### src/rtl/decoder_seq.sv
// Registered index decoder: one-hot hold, thermometer hold, or auto-scan
// of the one-hot select with a programmable dwell per index.
module decoder_seq #(
    parameter int IN_W  = 4,
    parameter int OUT_W = 1 << IN_W,
    parameter int DWELL = 1
) (
    input  logic             clk,
    input  logic             reset,
    input  logic             enable,
    input  logic             in_valid,
    output logic             in_ready,
    input  logic [IN_W-1:0]  in,
    input  logic [1:0]       mode,
    input  logic             stop,
    output logic [OUT_W-1:0] sel,
    output logic [IN_W-1:0]  idx,
    output logic             busy,
    output logic             wrap
);

    if (IN_W < 1 || IN_W > 8) begin : g_bad_in_w
        $error("decoder_seq: IN_W must be in 1..8");
    end
    if (OUT_W != (1 << IN_W)) begin : g_bad_out_w
        $error("decoder_seq: OUT_W is derived and must equal 1<<IN_W");
    end
    if (DWELL < 1 || DWELL > 255) begin : g_bad_dwell
        $error("decoder_seq: DWELL must be in 1..255");
    end

    typedef enum logic [1:0] {
        IDLE,
        HOLD,
        SCAN
    } state_t;

    localparam logic [7:0]      DWELL_LAST = 8'(DWELL - 1);
    localparam logic [IN_W-1:0] ONE        = 1;
    localparam logic [IN_W-1:0] IDX_MAX    = '1;

    state_t             state_q, state_d;
    logic [1:0]         mode_q, mode_d;
    logic [7:0]         cnt_q, cnt_d;
    logic [IN_W-1:0]    idx_d;
    logic               wrap_d;
    logic [OUT_W-1:0]   sel_d;
    logic [31:0]        idx_w;

    assign in_ready = enable;

    always_ff @(posedge clk or posedge reset) begin
        if (reset) begin
            state_q <= IDLE;
            mode_q  <= 2'b00;
            cnt_q   <= '0;
            idx     <= '0;
            sel     <= '0;
            busy    <= 1'b0;
            wrap    <= 1'b0;
        end else begin
            state_q <= state_d;
            mode_q  <= mode_d;
            cnt_q   <= cnt_d;
            idx     <= idx_d;
            sel     <= sel_d;
            busy    <= (state_d == SCAN);
            wrap    <= wrap_d;
        end
    end

    always_comb begin
        state_d = state_q;
        mode_d  = mode_q;
        cnt_d   = cnt_q;
        idx_d   = idx;
        wrap_d  = 1'b0;
        sel_d   = '0;
        idx_w   = '0;

        if (!enable) begin
            state_d = IDLE;
            cnt_d   = '0;
        end else if (in_valid) begin
            idx_d   = in;
            mode_d  = mode;
            cnt_d   = '0;
            state_d = (mode == 2'b01 || mode == 2'b10) ? SCAN : HOLD;
        end else if (state_q == SCAN) begin
            if (stop) begin
                state_d = HOLD;
                cnt_d   = '0;
            end else if (cnt_q == DWELL_LAST) begin
                cnt_d = '0;
                if (mode_q == 2'b10) begin
                    idx_d  = idx - ONE;
                    wrap_d = (idx == '0);
                end else begin
                    idx_d  = idx + ONE;
                    wrap_d = (idx == IDX_MAX);
                end
            end else begin
                cnt_d = cnt_q + 8'd1;
            end
        end

        // Select is decoded from the next-state values so it lands on the same edge as idx.
        idx_w = 32'(idx_d);
        if (state_d != IDLE) begin
            for (int unsigned i = 0; i < OUT_W; i++) begin
                sel_d[i] = (mode_d == 2'b11) ? (i <= idx_w) : (i == idx_w);
            end
        end
    end

endmodule

### config.mk
export PLATFORM = asap7
export DESIGN_NAME = decoder_seq
export DESIGN_NICKNAME = d
export VERILOG_FILES = /design/src/rtl/decoder_seq.sv
export SDC_FILE = /design/constraint.sdc
export NUM_CORES = 1
export LEC_CHECK = 0
export BUFFER_PORTS_ARGS = -buffer_cell BUFx2_ASAP7_75t_R
export CAP_MARGIN = 20
export CELL_PAD_IN_SITES_DETAIL_PLACEMENT = 1
export CELL_PAD_IN_SITES_GLOBAL_PLACEMENT = 2
export CORE_ASPECT_RATIO = 1.5
export CORE_MARGIN = 2
export CORE_UTILIZATION = 38
export CORNER = WC
export DETAILED_ROUTE_END_ITERATION = 12
export PLACE_DENSITY_LB_ADDON = 0.12
export SYNTH_ARGS = -nofsm -noshare
export SYNTH_HDL_FRONTEND = slang
export SYNTH_SLANG_ARGS = --single-unit
### constraint.sdc
# times in ps, capacitances in fF
create_clock -name clk -period 640 [get_ports clk]
set_input_delay 32 -clock clk [delete_from_list [all_inputs] [get_ports clk]]
set_output_delay 32 -clock clk [all_outputs]
set_load 5 [all_outputs]
Word-level counts from Yosys, hierarchy flattened
Cells that the tools add are included.
{"block": "op_classes", "muxes": 41, "n_reduce_logical": 5, "addsub": 3, "eq_ne": 23, "order_cmp": 15}
{"operator": "8-bit 2-to-1 mux", "n": 5}
{"operator": "4-bit == test (first input constant)", "n": 8}
{"operator": "4-bit less-or-equal comparator (first input constant)", "n": 8}
{"operator": "4-bit 2-to-1 mux", "n": 6}
{"operator": "1-bit 2-to-1 mux", "n": 22}
{"operator": "3-bit by 4-bit == test with 1-bit output (first input constant)", "n": 4}
{"operator": "3-bit by 4-bit less-or-equal comparator with 1-bit output (first input constant)", "n": 4}
{"operator": "16-bit 2-to-1 mux", "n": 1}
{"operator": "2-bit 2-to-1 mux", "n": 7}
{"operator": "2-bit == test (second input constant)", "n": 5}
{"operator": "8-bit by 1-bit adder with 8-bit output (second input constant)", "n": 1}
{"operator": "2-bit by 4-bit == test with 1-bit output (first input constant)", "n": 2}
{"operator": "2-bit by 4-bit less-or-equal comparator with 1-bit output (first input constant)", "n": 2}
{"operator": "4-bit logical NOT", "n": 2}
{"operator": "8-bit logical NOT", "n": 1}
{"operator": "4-bit by 1-bit adder with 4-bit output (second input constant)", "n": 1}
{"operator": "1-bit by 4-bit == test with 1-bit output (first input constant)", "n": 1}
{"operator": "4-bit == test (second input constant)", "n": 1}
{"operator": "1-bit by 4-bit less-or-equal comparator with 1-bit output (first input constant)", "n": 1}
{"operator": "4-bit by 1-bit subtractor with 4-bit output (second input constant)", "n": 1}
{"operator": "3-bit by 1-bit inequality test with 1-bit output (second input constant)", "n": 1}
{"operator": "2-bit by 1-bit == test with 1-bit output (second input constant)", "n": 1}
{"operator": "2-bit nonzero test", "n": 1}
{"operator": "1-bit logical OR", "n": 1}
{"block": "totals", "elab_cells": 94, "reg_bits": 34}

Longest topological paths before layout
Gate-level depths: netlist (run 1).
{"block": "logic_depth", "ltp_word": 10, "mapped_depth": 11, "depth_no_buf": 10}

Least setup slack after synthesis (run 1)
Ideal clock, no wire load.
{"block": "synth_timing", "kind": "register -> register", "from": "reg mode_q[1]", "to": "reg sel[1]", "path_stages_with_launch": 11, "setup_slack_ps": 71.4, "arrival_time_ps": 531.6, "path_cell_list": "DFFASRHQNx1 INVx1 NAND2x1 FAx1 OR3x1 OA33x2 OAI21x1 INVx1 BUFx3 OR5x1 OAI21x1"}
{"block": "synth_between", "elab_chain_cells": 10}
{"element": "start, declared", "line": "43", "text": "logic [1:0] mode_q, mode_d;"}
{"element": "start signal, assigned", "line": "63", "text": "mode_q <= mode_d;"}
{"element": "2-bit == test *", "line": "95", "text": "if (mode_q == 2'b10) begin"}
{"element": "4-bit 2-to-1 mux *", "line": "95"}
{"element": "4-bit 2-to-1 mux *", "line": "93", "text": "end else if (cnt_q == DWELL_LAST) begin"}
{"element": "4-bit 2-to-1 mux *", "line": "90", "text": "if (stop) begin"}
{"element": "4-bit 2-to-1 mux *", "line": "89", "text": "end else if (state_q == SCAN) begin"}
{"element": "4-bit 2-to-1 mux *", "line": "84", "text": "end else if (in_valid) begin"}
{"element": "4-bit 2-to-1 mux *", "line": "81", "text": "if (!enable) begin"}
{"element": "via idx_d[1]", "line": "45", "text": "logic [IN_W-1:0] idx_d;"}
{"element": "1-bit by 4-bit less-or-equal comparator with 1-bit output / 1-bit by 4-bit == test with 1-bit output (equally long branches)", "line": "111", "text": "sel_d[i] = (mode_d == 2'b11) ? (i <= idx_w) : (i == idx_w);"}
{"element": "1-bit 2-to-1 mux *", "line": "111"}
{"element": "16-bit 2-to-1 mux *", "line": "109", "text": "if (state_d != IDLE) begin"}
{"element": "via sel_d[1]", "line": "47", "text": "logic [OUT_W-1:0] sel_d;"}
{"element": "end signal, assigned", "line": "66", "text": "sel <= sel_d;"}
{"element": "end, declared", "line": "16", "text": "output logic [OUT_W-1:0] sel,"}
The timed path passes the listed nets; every way through them passes the cells marked *.
A chain may end at the register's enable or synchronous reset.

Worst setup path in the final report (run 1)
{"block": "layout_timing", "from": "reg mode_q[1]", "to": "reg sel[1]"}
{"block": "layout_between", "elab_chain_cells": 10}
{"element": "2-bit == test", "line": "95"}
{"element": "4-bit 2-to-1 mux", "line": "95"}
{"element": "4-bit 2-to-1 mux", "line": "93"}
{"element": "4-bit 2-to-1 mux", "line": "90"}
{"element": "4-bit 2-to-1 mux", "line": "89"}
{"element": "4-bit 2-to-1 mux", "line": "84"}
{"element": "4-bit 2-to-1 mux", "line": "81"}
{"element": "1-bit by 4-bit less-or-equal comparator with 1-bit output / 1-bit by 4-bit == test with 1-bit output (equally long branches)", "line": "111"}
{"element": "1-bit 2-to-1 mux *", "line": "111"}
{"element": "16-bit 2-to-1 mux *", "line": "109"}
{"element": "via sel_d[1]", "line": "47"}
Marks and branches as above.

==> metrics.txt, run 1 <==
number of setup buffers added after CTS 0; Post-Syn Instances approximately 210; DR WL/cell 1.83 um; later-pin clock latency in the skew report 77 ps; vias ~2,100; Die Y roughly 15 um; total track usage 5.00%; status complete, no violations; relative slew slack a little under a third; largest net degree at the start of global routing 35; total gr overflow 0; count of cell types in the netlist 43; routed wl M3 357 um; Worst Hold Class in2async; Final Setup Violations 0; fraction of registers with async set/reset 100%; synth top area cells DFFASRHQNx1, AND3x1, INVx1; clock transition at the registers of the reported paths around 49 ps; DRT Pass-1 Iters 4; initial core utilization approximately 40%; CP required about 700 ps; TritonCTS clock tree built; Row Count 39; vias in the first global route ~2,100; post-DR vias/cell around 5.9; wl on M2 roughly 220 um; Root Buffer BUFx2; final hold viol count 0; # IOs 34; Primary FF master, synth DFFASRHQNx1; CTS-repair resized insts 0; antenna viol nets, final 0; wire length on M4 44 um; TritonCTS Buffers 5; crit share post-route 94.0%; RSZ-0062 raised after global routing false; area leader, netlist DFFASRHQNx1; core area 75.1 um2; final net count 294; VDD IR-drop max 636 uV; DRT iter0 DRCs 53; Max-cap violations 0; routability cong. 0.556; input/output buffers 33; Final Core Density a little under half; overall die width 11.2 um; P per Cell Area 2820 nW/um2; Setup TNS Final 0 ps; Peak Freq 1660 MHz; LEAKAGE 352 nW; slew at the pin closest to its max-slew limit 223 ps; drt total wl 657 um; H-tree depth 2; Tmin final 602 ps; die area 166 um2; share of cells above drive strength 1 between 30% and 40%; top cells by count, synth INVx1, DFFASRHQNx1, AND3x1; top-count cell post-synth INVx1; Syn Std Cell Area 29.6 um2; max-slew violation count 0; Crit. End Element flop; placed instance count 351; sequential share of the synthesized area 43.6%; CP arrival about 650 ps; Layout Skew 6.84 ps; power after layout 100 uW; flops & latches, synth 34; Post-Layout Cell Count between 300 and 400; syn_area_per_cell 0.139 um2; DP HPWL 502 um; pre-CTS setup slack approximately 48 ps; first-pass GRT wire length 1.04 mm; clk buf depth 2; worst-path fanout max 9; Final Worst Setup Slack 38.3 ps; top cell type's share of synthesized area 43.6%; Area Growth Syn to Fin 20.0%; Ys Warns 1; Antenna Cells 0; Clock Sinks 34; Setup CP Type reg2reg; CP Launch Type flop; DR DRC count 0
## cell usage in the layout, fill, tap and decap left out, drive strengths merged, types with 2 or more instances in the layout
cell       instances
AND2              14
OR4                2
NOR2               5
AO21              12
OR3                5
NAND2              7
AND4               7
AND5               2
BUF               44
INV               46
OA211             10
AND3              24
TIEHI             34
XOR2               2
OA21              13
OA31               2
DFFASRHQN         34
OAI21              5
AOI211             2
## path summary, 6_finish.rpt
check	start	to	slack (ps)	depth (start not counted)
hold reg to reg	cnt_q[2]	cnt_q[2]	106	2
setup reg to reg	mode_q[1]	sel[1]	38	9
max in group asynchronous	reset	idx[3]	582	2
hold / removal	reset	cnt_q[6]	3	2
setup / recovery	mode_q[1]	sel[1]	38	9
min in group clk	enable	state_q[0]	16	2
## metal layers
metal	vias to the layer above	track usage, %	part of all wire [%]
M3	106	11.2	54
M4	41	1.93	6.7
M1	817	-	-
M5	0	2.20	5.3
M2	1173	8.93	33
M6	0	0	0
M7	-	0	0
## stage by stage
stage                     instance area [um2]  hold WS, ps
after floorplan                          31.0         62.5
after global placement                   34.8         96.1
after detailed placement                 34.8         95.9
after CTS                                35.3        0.440
after global routing                     35.5         4.13
final                                    35.5         2.73
## final cells by class
cell class / instances / area, um2
fill: 524 / 39.6
clock inverter: 1 / 0.0875
clock buffer: 6 / 0.437
tap: 78 / 2.27
tie: 34 / 1.49
inverter: 45 / 2.11
multi-input combinational: 124 / 13.4
sequential: 34 / 12.9
timing repair buffer: 38 / 2.77
## power by group
part	internal (mW)	switching (mW)	total, mW
Sequential	0.0348	0.00253	0.0374
Combinational	0.0142	0.0240	0.0384
Clock	0.00808	0.0162	0.0243
## critical path, stage by stage (launching register included)
cell and delay [ps]:
DFFASRHQNx1 113, INVx1 47, NAND2x1 27, FAx1 83, OR3x1 50, OA33x2 59
OAI21x1 32, INVx1 62, OR5x1 82, OAI21x1 15
## sequential cells by signal, summed over array words and instances, names as in the netlist
name	flops
idx	4
cnt_q	8
busy	1
wrap	1
sel	16
state_q	2
mode_q	2
## what timing repair did
item | 4_1_cts | 5_1_grt
setup endpoints to repair | 0 | 0
hold buffers | 0 | 2
hold endpoints to repair | 0 | 2
## cell families after synthesis
family,Yosys count,share of synthesized area (%)
other,1,0.148
AO/OA/AOI/OAI,52,21.1
buffers and inverters,54,10.9
AND/OR/NAND/NOR,68,22.0
XOR/XNOR,3,1.63
adder cells (fa/ha/maj),1,0.690
flip-flops,34,43.6
(Power assumes the default switching activity.)
==> run 2: changes to the inputs <==
CORE_ASPECT_RATIO = unset   (was 1.5)
==> metrics.txt, run 2 (synthesis gave the netlist of run 1 again) <==
Post-Layout Cell Count 345 (-4.2%); final hold viol count 0 (unchanged); Final Setup Violations 0 (unchanged); Clock Sinks 34 (unchanged); Layout Skew 7.62 ps (+0.779 ps); drt total wl 593 um (-9.7%); net load switching power 41.6 uW (-2.6%); Peak Freq 1670 MHz (+0.66%); later-pin clock latency in the skew report 77 ps (about the same); TritonCTS Buffers 5 (unchanged); RSZ-0062 raised after global routing false; wire length on M4 54 um (+23%); core area 75.6 um2 (+0.70%); first-pass GRT wire length 967 um (-7.3%); initial core utilization 39.1% (-0.27 points); LEAKAGE 356 nW (+1.2%); TritonCTS clock tree built; Tmin final 598 ps (-3.95 ps); largest net degree at the start of global routing 35 (unchanged); max layer used M5; die area 164 um2 (-0.88%); total gr overflow 0 (unchanged); H-tree depth 2 (unchanged); Int Pwr 65.3 uW (+15%); placed instance count 336 (-4.3%); DR WL/cell 1.72 um (-5.8%); post-DR vias/cell 6.03 (+1.5%); DRT Pass-1 Iters 4 (unchanged); clk buf depth 2 (unchanged); wl on M2 259 um (+18%); relative slew slack 30.4% (+0.16 points); CP arrival 669 ps (+18 ps); DRT iter0 DRCs 55 (+3.8%); overall die width 12.8 um (+14%); Row Count 32 (-18%); Worst Hold Class in2async; DP HPWL 457 um (-9.1%); CTS-repair resized insts 0 (unchanged); sw frac 38.8% (-3.9 points); most frequent cells in the layout BUFx2, INVx1, DFFASRHQNx1, TIEHIx1, AND3x1; power after layout 107 uW (+7.2%); total track usage 4.46% (-0.54 points); input/output buffers 33 (unchanged); Setup TNS Final 0 ps (unchanged); # IOs 34 (unchanged); Area Growth Syn to Fin 19.1%; Seq pwr share 34.9% (-2.4 points); vias 2,079 (-2.7%); routability cong. 0.538 (-3.3%); share of cells above drive strength 1 37.0% (-0.22 points); max FFs per register 16 (unchanged); commonest non-fill, non-tap cell in the layout BUFx2; combinational share of power 34.8% (-3.6 points); routed wl M3 268 um (-25%); CP required 712 ps (+22 ps); max-slew violation count 0 (unchanged); Worst path most repeated cell INVx1; number of setup buffers added after CTS 0 (unchanged); slew at the pin closest to its max-slew limit 223 ps (-0.500 ps); antenna viol nets, final 0 (unchanged); Crit. End Element flop; crit share post-route 93.4% (-0.62 points); CTS Hold Bufs 0 (unchanged); Max-cap violations 0 (unchanged); clock transition at the registers of the reported paths 51 ps (+2 ps); top flop regs sel: 16 flops, cnt_q: 8 flops, idx: 4 flops; P per Cell Area 3040 nW/um2 (+8.0%); Critical Path Max Stage Delay 114 ps (about the same); VDD IR-drop max 916 uV (+44%); status complete, no violations; vias in the first global route 1,960 (-6.7%); CP Launch Type flop; Setup CP Type reg2reg; worst-path fanout max 10 (+1); Root Buffer BUFx2; DR DRC count 0 (unchanged); Biggest register sel; Die Y 12.8 um (-13%); Critical Path, Cell by Cell INVx1, NAND2x1, FAx1, OR3x1, OA33x2, OAI21x1, INVx1, BUFx2, AND3x1, OA31x2; Antenna Cells 0 (unchanged); CP max-delay cell DFFASRHQNx1; clock network power share 30.3% (+6.0 points); final net count 292 (-0.68%)
-- run 2: stage by stage --
step	hold slack, ps	instance area [um2]	util [%]	worst slack, ps
finish	3.44	35.2	46.6	42.3
floorplan	62.5	31.0	-	71.4
global route	1.92	35.2	46.6	9.78
global placement	97.5	34.3	45.4	63.7
CTS	4.28	35.2	46.5	40.2
detailed placement	97.4	34.3	45.4	46.8
-- run 2: cell type report --
type                            instances  area [um2]
Fill cell                             535        40.4
Tie cell                               34        1.49
Tap cell                               64        1.87
Timing Repair Buffer                   36        2.62
Inverter                               45        2.11
Clock buffer                            8       0.816
Multi-Input combinational cell        124        13.4
Sequential cell                        34        12.9
-- run 2: worst paths after layout --
kind	cells past startpoint	slack, ps	end	start
setup / recovery	10	42	sel[5]	mode_q[1]
hold / removal	2	3	sel[1]	reset
setup reg to reg	10	42	sel[5]	mode_q[1]
hold reg to reg	1	106	cnt_q[3]	cnt_q[3]
max in group asynchronous	2	582	wrap	reset
min in group clk	3	10	mode_q[0]	mode[0]
-- run 2: power by group through the flow --
stage	logic (mW)	registers (mW)	clock network [mW]
5_1_grt	0.0394	0.0377	0.0349
2_1_floorplan	0.0328	0.0380	0
4_1_cts	0.0375	0.0374	0.0333
6_report	0.0373	0.0374	0.0325
3_5_place_dp	0.0375	0.0384	0
3_3_place_gp	0.0373	0.0384	0
-- run 2: critical path, delay by kind of cell, from the launching register on --
family	cells	cell delay (ps)
buffers and inverters	3	139
DFF	1	114
AOI/OAI and AO/OA	3	131
and+or+nand+nor	3	115
adders and majority gates	1	92
-- run 2: metal layers --
layer / global-route usage, % / up-vias
M5: 1.04 / 0
M7: 0 / -
M1: - / 814
M4: 2.32 / 21
M2: 10.4 / 1170
M3: 8.12 / 74
M6: 0 / 0
